===== src/rtl/serial_adder_if.sv =====
// Valid/ready operand and result channels of the bit-serial adder.
// The master drives operands and accepts results; the adder is the slave.
interface serial_adder_if #(
    parameter int WIDTH = 8
);
    logic             in_valid;
    logic             in_ready;
    logic [WIDTH-1:0] a;
    logic [WIDTH-1:0] b;
    logic             out_valid;
    logic             out_ready;
    logic [WIDTH-1:0] sum;
    logic             cout;
    logic             busy;

    modport master (
        output in_valid, a, b, out_ready,
        input  in_ready, out_valid, sum, cout, busy
    );

    modport slave (
        input  in_valid, a, b, out_ready,
        output in_ready, out_valid, sum, cout, busy
    );
endinterface


===== src/rtl/serial_adder.sv =====
// Bit-serial adder: two cascaded half-adder cells and a carry flop add two
// WIDTH-bit operands LSB first, one bit per clock, behind valid/ready handshakes.
module serial_adder #(
    parameter int WIDTH = 8
) (
    input logic           clk,
    input logic           rst,
    serial_adder_if.slave bus
);
    localparam int CW = $clog2(WIDTH) + 1;
    localparam logic [CW-1:0] LAST = CW'(WIDTH - 1);

    if (WIDTH < 1 || WIDTH > 32) begin : g_bad_width
        $error("serial_adder: WIDTH must be in 1..32");
    end

    typedef enum logic [1:0] {IDLE, RUN, DONE} state_t;

    state_t           state;
    logic [WIDTH-1:0] shift_a;
    logic [WIDTH-1:0] shift_b;
    logic [WIDTH-1:0] sum_q;
    logic             carry;
    logic             cout_q;
    logic [CW-1:0]    count;
    logic             in_ready_q;
    logic             out_valid_q;
    logic             busy_q;

    logic             p;
    logic             g1;
    logic             s;
    logic             g2;
    logic             carry_next;
    logic [WIDTH-1:0] sum_next;

    // NOTE: every always_comb output gets a value on every path, so no latch is inferred.
    always_comb begin
        p          = shift_a[0] ^ shift_b[0];
        g1         = shift_a[0] & shift_b[0];
        s          = p ^ carry;
        g2         = p & carry;
        carry_next = g1 | g2;
        sum_next   = sum_q >> 1;
        sum_next[WIDTH-1] = s;
    end

    // NOTE: sequential state uses non-blocking assignments so all flops update together.
    always_ff @(posedge clk or posedge rst) begin
        if (rst) begin
            state       <= IDLE;
            shift_a     <= '0;
            shift_b     <= '0;
            sum_q       <= '0;
            carry       <= 1'b0;
            cout_q      <= 1'b0;
            count       <= '0;
            in_ready_q  <= 1'b0;
            out_valid_q <= 1'b0;
            busy_q      <= 1'b0;
        end else begin
            case (state)
                IDLE: begin
                    in_ready_q <= 1'b1;
                    // in_ready_q gates the accept so the first cycle out of reset takes nothing.
                    if (in_ready_q && bus.in_valid) begin
                        shift_a    <= bus.a;
                        shift_b    <= bus.b;
                        carry      <= 1'b0;
                        count      <= '0;
                        sum_q      <= '0;
                        in_ready_q <= 1'b0;
                        busy_q     <= 1'b1;
                        state      <= RUN;
                    end
                end
                RUN: begin
                    carry   <= carry_next;
                    sum_q   <= sum_next;
                    shift_a <= shift_a >> 1;
                    shift_b <= shift_b >> 1;
                    count   <= count + CW'(1);
                    if (count == LAST) begin
                        cout_q      <= carry_next;
                        busy_q      <= 1'b0;
                        out_valid_q <= 1'b1;
                        state       <= DONE;
                    end
                end
                DONE: begin
                    if (bus.out_ready) begin
                        out_valid_q <= 1'b0;
                        in_ready_q  <= 1'b1;
                        state       <= IDLE;
                    end
                end
                default: state <= IDLE;
            endcase
        end
    end

    assign bus.in_ready  = in_ready_q;
    assign bus.out_valid = out_valid_q;
    assign bus.sum       = sum_q;
    assign bus.cout      = cout_q;
    assign bus.busy      = busy_q;
endmodule


===== src/flat_wrapper.sv =====
// flat-port wrapper written by rule: the top's interface ports become plain ports
module serial_adder_flat 
#(
    parameter int WIDTH = 8
)
  (clk, rst, bus_in_valid, bus_a, bus_b, bus_out_ready, bus_in_ready, bus_out_valid, bus_sum, bus_cout, bus_busy);
  serial_adder_if #(.WIDTH(WIDTH)) bus_i ();
  input logic clk;
  input logic rst;
  input wire logic [$bits(bus_i.in_valid)-1:0] bus_in_valid;
  input wire logic [$bits(bus_i.a)-1:0] bus_a;
  input wire logic [$bits(bus_i.b)-1:0] bus_b;
  input wire logic [$bits(bus_i.out_ready)-1:0] bus_out_ready;
  output wire logic [$bits(bus_i.in_ready)-1:0] bus_in_ready;
  output wire logic [$bits(bus_i.out_valid)-1:0] bus_out_valid;
  output wire logic [$bits(bus_i.sum)-1:0] bus_sum;
  output wire logic [$bits(bus_i.cout)-1:0] bus_cout;
  output wire logic [$bits(bus_i.busy)-1:0] bus_busy;
  assign bus_i.in_valid = bus_in_valid;
  assign bus_i.a = bus_a;
  assign bus_i.b = bus_b;
  assign bus_i.out_ready = bus_out_ready;
  assign bus_in_ready = bus_i.in_ready;
  assign bus_out_valid = bus_i.out_valid;
  assign bus_sum = bus_i.sum;
  assign bus_cout = bus_i.cout;
  assign bus_busy = bus_i.busy;
  serial_adder #(.WIDTH(WIDTH)) u_core (.clk(clk), .rst(rst), .bus(bus_i));
endmodule

===== config.mk =====
export PLATFORM = ihp-sg13g2
export DESIGN_NAME = serial_adder_flat
export DESIGN_NICKNAME = d
export VERILOG_FILES = /design/src/rtl/serial_adder_if.sv /design/src/rtl/serial_adder.sv /design/src/flat_wrapper.sv
export SDC_FILE = /design/constraint.sdc
export NUM_CORES = 1
export LEC_CHECK = 0
export ABC_CLOCK_PERIOD_IN_PS = 3660
export BUFFER_PORTS_ARGS = -buffer_cell sg13g2_buf_2
export CAP_MARGIN = 10
export CORE_MARGIN = 18
export CORE_UTILIZATION = 33
export DETAILED_ROUTE_END_ITERATION = 10
export PLACE_DENSITY = 0.58
export SLEW_MARGIN = 40
export SYNTH_ARGS = -nofsm -noshare
export SYNTH_HDL_FRONTEND = slang
export SYNTH_SLANG_ARGS = --single-unit

===== constraint.sdc =====
create_clock -name clk -period 3.66 [get_ports clk]
set_clock_uncertainty 0.2 [all_clocks]
set_input_delay 0.732 -clock clk [delete_from_list [all_inputs] [get_ports clk]]
set_output_delay 0.732 -clock clk [all_outputs]
set_load 0.01 [all_outputs]

==> reports/qor.txt, run 1 <==
Outcome: completed
Hold_buf cts: 0
Most frequent cells in the layout: 35 x dfrbpq_1, 31 x buf_2, 29 x mux2_1
Share of layout cells above drive strength 1: 0.2383
Non-Filler Instances: 193
Yosys warnings: 1
Die Ht: 131.4 microns
Grt Metal4 use: 0
Final worst path period share: 0.4845
Avg WL per Cell: 25.18 microns
Fillers: 523
Antenna viol nets, final: 0
Grt total ovfl: 0
Relative slew margins: 0.9075
Max-fanout violation count: 0
Post-Syn Area: 3001 sq um
WHS Path Cells: 2
Num CTS Buffers: 9
Postcts setup bufs: 0
DRT Pass-1 Iters: 4
WHS Endpoint: u_core.bus.out_valid
Die Span X: 131.4 microns
Post_cts resized: 0
Clk root buf: buf_4
Leak: 345.7 nW
CP Data Required Time: 3570 ps
Inst Count DP: 179
Setup TNS: 0 ps
Total track usage: 0.04236
Setup violators final: 0
Core area: 8622 sq um
Min-delay worst type: flop to flop
RSZ-0062 raised after global routing: false
Crit path max fanout: 8
Clock buffer depth: 2
Final Hold Viols: 0
Synthesized flop and latch total: 35
Commonest non-fill, non-tap cell in the layout: dfrbpq_1
Hold path start: u_core.bus.out_valid
Buffers on Ports: 31
Reg2reg path depth: 5
DP Wirelength: 3803 microns
Worst EP arrival: 1680 ps
Htree depth: 3
# DRC: 0
Max-slew violations: 0
Peak supply drop: 0.003404 V
Clock Latency Late Sink: 220 ps
Post-Synthesis Cells: 142
Clk slew on worst S/H paths: 40 ps
# nets final: 210
R2r startpoint: u_core.state[0]
GRT busiest layer: Metal2
Power Dens Cells: 424.1 nW/um^2
Kind of critical path: input port to flop
Area grow syn2layout: 13.60%
Row cnt: 24
Syn_area_per_cell: 21.13 sq um
Vias after detailed routing: 1,120
Largest net degree at the start of global routing: 9
CTS sink cnt: 35
Initial Util: 0.3481
DIE AREA: 17,260 sq um
Initial antenna violation count: 0
Initial DRC Count: 35
Post-synthesis sequential area ratio: 0.5713
Syn nets: 162
Vias in the first global route: 1,237
First-pass GRT wire length: 7855 microns
RR Endpoint: u_core.shift_a[3]
Yosys cell types: 26
Minimum clock period: 1773 ps
RePlAce Congestion: 0.4749
# Taps: 0
Worst Tran Pin Value: 231.9 ps
Reg2reg setup slack: 2210 ps
Ant diodes: 0
DRT Wirelength: 4860 microns
CTS tree: done
Routed vias/inst: 5.803
Metal2 Track Usage GR: 0.1083
Global Route Metal3 Usage: 0.06646
I/O pin count: 32
MaxCap Viol Count: 0
Fmax: 0.5639 GHz
Worst setup EP type: flop
Worst setup SP type: input port
[worst max-delay path by stage]
stage / slack (ps) / startpoint / depth (start not counted) / to
after floorplan: 1910 / rst / 1 / u_core.bus.busy
after global placement: 1660 / bus_in_valid / 6 / u_core.shift_a[1]
after detailed placement: 1640 / bus_in_valid / 6 / u_core.shift_a[1]
after CTS: 1880 / bus_in_valid / 6 / u_core.shift_a[1]
after global routing: 1820 / bus_in_valid / 6 / u_core.shift_a[1]
final: 1890 / bus_in_valid / 6 / u_core.shift_a[3]
[final cells by class]
type                    instances  area, sq um  share of cell area
repair buffers                 43        368.3              0.1080
flip-flops and latches         35         1715              0.5029
inverters                      12        65.32             0.01916
clock buffers                   9        130.6             0.03832
multi-input cells              89         1103              0.3236
clock inverters                 5        27.22            0.007983
[synthesized netlist by cell type, drive strengths merged]
| library cell | count | area [sq um] |
|---|---|---|
| a21o | 3 | 38.10 |
| a21oi | 4 | 41.73 |
| a22oi | 1 | 10.85 |
| and2 | 1 | 9.072 |
| buf | 6 | 117.9 |
| dfrbpq | 35 | 1715 |
| inv | 12 | 65.32 |
| mux2 | 29 | 526.2 |
| nand2 | 8 | 58.06 |
| nand2b | 3 | 32.66 |
| nor2 | 4 | 32.66 |
| nor2b | 3 | 30.84 |
| nor3 | 1 | 9.072 |
| o21ai | 25 | 226.8 |
| or2 | 3 | 29.03 |
| or3 | 1 | 12.70 |
| or4 | 1 | 16.33 |
| xnor2 | 1 | 14.52 |
| xor2 | 1 | 14.52 |
[kinds of logic after synthesis]
group | count (synthesis) | share of synthesized area
xor+xnor | 2 | 0.009674
simple gates | 25 | 0.07678
buf+inv | 18 | 0.06106
compound gates | 33 | 0.1058
mux | 29 | 0.1753
flops | 35 | 0.5713
[critical path: stages]
cell and delay [ps]:
buf_2 60, a21oi_2 70, nor2_2 160, buf_1 220, buf_1 230, mux2_1 200
[per-stage QoR]
| stage | utilization | setup WS, ps | instance area, sq um | hold WS [ps] | power [mW] |
|---|---|---|---|---|---|
| after floorplan | - | 1913 | 3001 | 70.10 | 1.194 |
| after CTS | 0.3954 | 1882 | 3409 | 99.37 | 1.460 |
| after global placement | 0.3771 | 1665 | 3251 | 85.61 | 1.263 |
| after detailed placement | 0.3771 | 1642 | 3251 | 92.82 | 1.274 |
| after global routing | 0.3954 | 1820 | 3409 | 108.3 | 1.534 |
| final | 0.3954 | 1887 | 3409 | 94.59 | 1.446 |
[layer usage]
metal | routed length, microns | up-vias | part of all wire
Metal1 | - | 615 | -
Metal2 | 2730 | 492 | 0.56
Metal3 | 2061 | 13 | 0.42
Metal4 | 69 | 0 | 0.014
Metal5 | 0 | - | 0
[state kept, by name (all words and copies together) (netlist names)]
register and cells:
u_core.bus.sum 8, u_core.state 2, u_core.bus.in_ready 1, u_core.bus.cout 1, u_core.shift_b 8, u_core.carry 1
u_core.count 4, u_core.bus.busy 1, u_core.bus.out_valid 1, u_core.shift_a 8
[where the power goes]
| group | total, mW | internal [mW] | switching (mW) |
|---|---|---|---|
| sequential | 0.820 | 0.751 | 0.0688 |
| combinational | 0.443 | 0.251 | 0.193 |
| clock | 0.182 | 0.0940 | 0.0881 |
| total | 1.45 | 1.10 | 0.350 |
(Power assumes the default switching activity.)
==> run 2: changes to the inputs <==
Settings changed: ABC_AREA set to 1, ABC_CLOCK_PERIOD_IN_PS 3660 to 1800, PLACE_DENSITY 0.58 to 0.59.
Clock period 3.66 ns to 1.8 ns, I/O delays scaled along.
==> run 2 against run 1 <==
Effect of this change:
- first-iteration DRC count increased by 29%
- total power increased by 97%
- largest cell class unchanged
- largest power group unchanged
- synthesized area decreased by 1.3%
- sequential power increased by 99%
- combinational power increased by 93%
- register-to-register slack got worse by 1700 ps
- critical endpoint is now u_core.shift_b[4]
- non-clock buffer count increased by 9
- sequential share of layout area decreased by 0.37 points
- global-route usage increased by 0.061 points
- worst hold slack about the same
- count of clock-buffer cells in the layout unchanged
==> reports/qor.txt, run 2 <==
Outcome: completed
Hold_buf cts: 0 (unchanged)
Ant diodes: 0 (unchanged)
Inst Count DP: 226 (+26%)
DRT Pass-1 Iters: 4 (unchanged)
Max-fanout violation count: 0 (unchanged)
Total track usage: 0.04297 (+0.0006069)
Routed length on Metal2: 2475 microns (-9.3%)
Final setup margin: 490.8 ps (-1396 ps)
MaxCap Viol Count: 0 (unchanged)
Clk root buf: buf_4
Crit-path cells: inv_2 > nor2_2 > buf_1 > buf_1 > nand2b_1 > o21ai_1 > a21oi_1
Crit path max fanout: 8 (unchanged)
Htree depth: 3 (unchanged)
DRT Wirelength: 4906 microns (+0.95%)
Num CTS Buffers: 9 (unchanged)
# Taps: 0 (unchanged)
Reg2reg path depth: 7 (+2)
Syn_area_per_cell: 16.27 sq um (-23%)
Post-Synthesis Cells: 182 (+28%)
Initial Util: 0.3469 (-0.001125)
Metal3 Wirelength: 2412 microns (+17%)
Non-Filler Instances: 240 (+24%)
Vias in the first global route: 1,321 (+6.8%)
Area grow syn2layout: 15.99%
Crit-path most repeated cell: buf_1
Largest net degree at the start of global routing: 9 (unchanged)
Worst setup EP type: flop
Kind of critical path: flop to flop
First-pass GRT wire length: 8042 microns (+2.4%)
RePlAce Congestion: 0.4764 (+0.32%)
DP Worst Slack: 411.2 ps (-1230 ps)
Row cnt: 24 (unchanged)
WHS Path Cells: 2 (unchanged)
Leak: 328.0 nW (-5.1%)
Post-synthesis sequential area ratio: 0.5790 (+0.007695)
Buf/Inv on CP: 3 (unchanged)
Ys flop type: dfrbpq_1
Fillers: 567 (+8.4%)
Final worst path period share: 0.7274
Post-Syn Area: 2961 sq um (-1.3%)
Antenna viol nets, final: 0 (unchanged)
Design Power: 2.851 mW (+97%)
Clock Latency Late Sink: 220 ps (about the same)
Fmax: 0.7638 GHz
Dominant cell type by area after synthesis: dfrbpq_1
Vias after detailed routing: 1,296 (+16%)
Final core area utilization: 0.4024 (+0.007011)
Worst EP arrival: 1210 ps (-470 ps)
Grt total ovfl: 0 (unchanged)
Clock buffer depth: 2 (unchanged)
Setup violators final: 0 (unchanged)
Levels on crit path: 7 (+1)
Avg WL per Cell: 20.44 microns (-19%)
Largest cells by area after synthesis: dfrbpq_1 58%, o21ai_1 9.2%, nand2_1 7.8%
# nets final: 257 (+22%)
Count leader, synth: dfrbpq_1
Postcts setup bufs: 0 (unchanged)
Clk slew on worst S/H paths: 40 ps (about the same)
Initial antenna violation count: 0 (unchanged)
Max-slew violations: 0 (unchanged)
Yosys cell types: 16 (-38%)
CP Data Required Time: 1700 ps (-1870 ps)
Commonest non-fill, non-tap cell in the layout: dfrbpq_1
Post-DP Area: 3277 sq um (+0.78%)
# DRC: 0 (unchanged)
Minimum clock period: 1309 ps
I/O pin count: 32 (unchanged)
Die Ht: 130.7 microns (-0.48%)
DIE AREA: 17,090 sq um (-0.96%)
Routed vias/inst: 5.400 (-6.9%)
Most frequent cells after synthesis: 35 x dfrbpq_1, 32 x nand2_1, 30 x o21ai_1
R2r startpoint: u_core.state[0]
DP Wirelength: 3846 microns (+1.1%)
CTS tree: done
Yosys warnings: 1 (unchanged)
Minimum hold slack: 94.17 ps (-0.4276 ps)
Power Dens Cells: 830.2 nW/um^2 (+96%)
CTS sink cnt: 35 (unchanged)
Final Hold Viols: 0 (unchanged)
Top delay family on crit path: buffers and inverters
Top-area cell type share of the netlist area: 0.5790 (+0.007695)
Peak supply drop: 0.004188 V (+23%)
Post_cts resized: 0 (unchanged)
Synthesized flop and latch total: 35 (unchanged)
DR WL Metal4: 18 microns (-74%)
Setup TNS: 0 ps (unchanged)
Worst Tran Pin Value: 229.9 ps (-2.093 ps)
Buffers on Ports: 31 (unchanged)
RSZ-0062 raised after global routing: false
Syn nets: 202 (+25%)
Die Span X: 130.7 microns (-0.48%)
Critical path's slowest cell: buf_1
Worst setup SP type: flop
Initial DRC Count: 45 (+29%)
Core area: 8535 sq um (-1.0%)
Relative slew margins: 0.9083 (about the same)
Share of layout cells above drive strength 1: 0.1833 (-0.05501)
Most frequent cells in the layout: 35 x dfrbpq_1, 32 x nand2_1, 31 x buf_2
Slowest cell delay on critical path: 200 ps (-30 ps)
Crit path launch: u_core.state[0]
Hold path start: u_core.bus.cout
Final Cell Area: 3435 sq um (+0.75%)
Min-delay worst type: flop to flop
-- run 2: worst paths after layout --
kind / end / slack, ps
max: u_core.shift_b[4] / 490
min: u_core.bus.cout / 90
max reg2reg: u_core.shift_b[4] / 490
min reg2reg: u_core.bus.cout / 90
max in group asynchronous: u_core.shift_a[6] / 820
min in group asynchronous: u_core.shift_a[3] / 280
-- run 2: kinds of logic (layout without fill, tap and decap cells) --
logic type	after synthesis	count (layout)	share of synthesized area
AND/OR/NAND/NOR	74	74	0.1961
AO/OA/AOI/OAI	47	47	0.1458
flip-flops	35	35	0.5790
buffers and inverters	26	84	0.07904
-- run 2: area by class of cell --
type	count	area, sq um	area share
Clock buffer	9	130.6	0.03803
Clock inverter	5	27.22	0.007924
Inverter	18	99.79	0.02905
Multi-Input combinational cell	121	1012	0.2948
Sequential cell	35	1715	0.4992
Timing Repair Buffer	52	450.0	0.1310
-- run 2: where the power goes --
| part | internal (mW) | total (mW) | switching, mW |
|---|---|---|---|
| Clock | 0.191 | 0.371 | 0.180 |
| Combinational | 0.363 | 0.853 | 0.490 |
| Sequential | 1.51 | 1.63 | 0.114 |
| Total | 2.07 | 2.85 | 0.784 |
-- run 2: routing by layer --
metal / track usage / share of wire / vias up
Metal5: 0 / 0 / -
Metal1: - / - / 728
Metal4: 0 / 0.0037 / 0
Metal3: 0.07645 / 0.49 / 6
Metal2: 0.09773 / 0.50 / 562
-- run 2: worst reg2reg max path, stage delays in order, from the launching register on --
cell	delay (ps)
dfrbpq_1	190
inv_2	50
nor2_2	140
buf_1	200
buf_1	190
nand2b_1	90
o21ai_1	50
a21oi_1	90
==> run 3: changes to the inputs <==
Settings changed: ABC_CLOCK_PERIOD_IN_PS 1800 to 1200, PLACE_DENSITY 0.59 to 0.61.
Clock period 1.8 ns to 1.2 ns, I/O delays scaled along.
==> run 3 against run 2 <==
Effect of this change:
- final cell count rose by 1.3%
- critical path depth did not move
- count of clock-buffer cells in the layout did not move
- sequential power rose by 50%
- worst setup slack got worse by 380 ps
- total power rose by 57%
- maximum frequency rose by 21%
- non-clock buffer count rose by 3
- via count rose by 0.69%
- combinational power rose by 74%
- die area did not move
- critical path type unchanged
- clock power rose by 49%
==> reports/qor.txt, run 3 (same netlist as run 2, synthesis figures left out) <==
Outcome: completed
First-pass GRT wire length: 7999 microns (-0.53%)
WHS Path Cells: 3 (+1)
Clock buffer depth: 2 (unchanged)
Minimum clock period: 1086 ps (-223.7 ps)
Vias in the first global route: 1,355 (+2.6%)
WHS Endpoint: u_core.shift_a[1]
Setup TNS: 0 ps (unchanged)
Final Cell Area: 3583 sq um (+4.3%)
Power Dens Cells: 1250 nW/um^2 (+51%)
Postcts setup bufs: 0 (unchanged)
Leak: 328.2 nW (about the same)
Critical path's slowest cell: dfrbpq_1
Die Ht: 130.7 microns (unchanged)
Crit path launch: u_core.state[0]
Relative slew margins: 0.9017 (-0.006631)
Buffers on Ports: 31 (unchanged)
MaxCap Viol Count: 0 (unchanged)
Top delay family on crit path: buffers and inverters
Ant diodes: 0 (unchanged)
Post_cts resized: 0 (unchanged)
Clock Latency Late Sink: 220 ps (about the same)
Worst Tran Pin Value: 246.5 ps (+16.63 ps)
Min-delay worst type: input port to flop
Worst setup EP type: flop
Kind of critical path: flop to flop
# Taps: 0 (unchanged)
RR Endpoint: u_core.shift_b[0]
Reg2reg setup slack: 110 ps (-380 ps)
Final Hold Viols: 0 (unchanged)
Num CTS Buffers: 9 (unchanged)
Clk slew on worst S/H paths: 40 ps (about the same)
RePlAce Congestion: 0.4856 (+1.9%)
Post-DP Area: 3377 sq um (+3.0%)
DP Wirelength: 3906 microns (+1.5%)
Hold path start: bus_a[1]
Clk root buf: buf_4
Core area: 8535 sq um (unchanged)
Grt total ovfl: 0 (unchanged)
Avg WL per Cell: 20.70 microns (+1.3%)
RSZ-0062 raised after global routing: false
Htree depth: 3 (unchanged)
Final worst path period share: 0.9046 (+0.1773)
I/O pin count: 32 (unchanged)
DIE AREA: 17,090 sq um (unchanged)
Initial DRC Count: 72 (+60%)
Max-fanout violation count: 0 (unchanged)
Worst setup SP type: flop
CTS tree: done
Crit-path cells: inv_2 > nor2_2 > buf_8 > buf_1 > nand2b_1 > o21ai_1 > a21oi_1
Buf/Inv on CP: 3 (unchanged)
Largest net degree at the start of global routing: 9 (unchanged)
Antenna viol nets, final: 0 (unchanged)
Crit path max fanout: 8 (unchanged)
Initial antenna violation count: 0 (unchanged)
Slowest cell delay on critical path: 190 ps (about the same)
Worst EP arrival: 990 ps (-220 ps)
Commonest non-fill, non-tap cell in the layout: dfrbpq_1
R2r startpoint: u_core.state[0]
Peak supply drop: 0.008049 V (+92%)
Vias after detailed routing: 1,305 (+0.69%)
Reg2reg path depth: 7 (unchanged)
Hold_buf cts: 3 (+3)
DRT Pass-1 Iters: 4 (unchanged)
Setup violators final: 0 (unchanged)
Fmax: 0.9212 GHz (+21%)
Max-slew violations: 0 (unchanged)
Most frequent cells in the layout: 35 x dfrbpq_1, 32 x nand2_1, 32 x buf_2
Die Span X: 130.7 microns (unchanged)
CP Data Required Time: 1100 ps (-600 ps)
# DRC: 0 (unchanged)
DRT Wirelength: 5030 microns (+2.5%)
Routed vias/inst: 5.370 (-0.55%)
Total track usage: 0.04297 (unchanged)
Area grow syn2layout: 21.02%
# nets final: 260 (+1.2%)
Initial Util: 0.3469 (unchanged)
Row cnt: 24 (unchanged)
Share of layout cells above drive strength 1: 0.2181 (+0.03477)
CTS sink cnt: 35 (unchanged)
run 3: report_power, final:
| part | switching [mW] | internal (mW) |
|---|---|---|
| Combinational | 0.766 | 0.714 |
| Sequential | 0.176 | 2.27 |
| Clock | 0.266 | 0.286 |
run 3: worst reg2reg max path, stage delays in order, from the launching register on:
cell      delay, ps
dfrbpq_1        190
inv_2            50
nor2_2          120
buf_8           130
buf_1            90
nand2b_1         70
o21ai_1          50
a21oi_1          70
run 3: through the flow:
stage          utilization  setup slack [ps]  cells  total power, mW  hold slack [ps]
2_1_floorplan            -             201.4    182            3.442            79.27
3_3_place_gp        0.3948             67.20    225            3.914            81.26
3_5_place_dp        0.3956             37.89    226            3.950            81.17
4_1_cts             0.4199             105.0    243            4.523            28.30
5_1_grt             0.4199             7.943    243            4.783            22.08
6_report            0.4199             114.4    243            4.480            38.55
run 3: worst max path at each step:
stage | endpoint | slack (ps) | depth (start not counted)
4_1_cts | u_core.bus.busy | 100 | 5
6_report | u_core.shift_b[0] | 110 | 7
2_1_floorplan | u_core.shift_b[2] | 200 | 5
5_1_grt | u_core.bus.cout | 8 | 5
3_5_place_dp | u_core.bus.sum[5] | 40 | 7
3_3_place_gp | u_core.bus.sum[0] | 70 | 7
run 3: routing by layer:
metal / track usage / routed length, microns / up-vias / part of all wire
Metal1: - / - / 737 / -
Metal2: 0.09937 / 2630 / 564 / 0.52
Metal3: 0.07523 / 2387 / 4 / 0.47
Metal4: 0 / 12 / 0 / 0.0024
Metal5: 0 / 0 / - / 0
run 3: area by class of cell:
cell class                      count  area (sq um)
Sequential cell                    35          1715
Multi-Input combinational cell    121          1012
Fill cell                         538          4952
Clock buffer                        9         130.6
Clock inverter                      5         27.22
Inverter                           18         101.6
Timing Repair Buffer               55         596.9
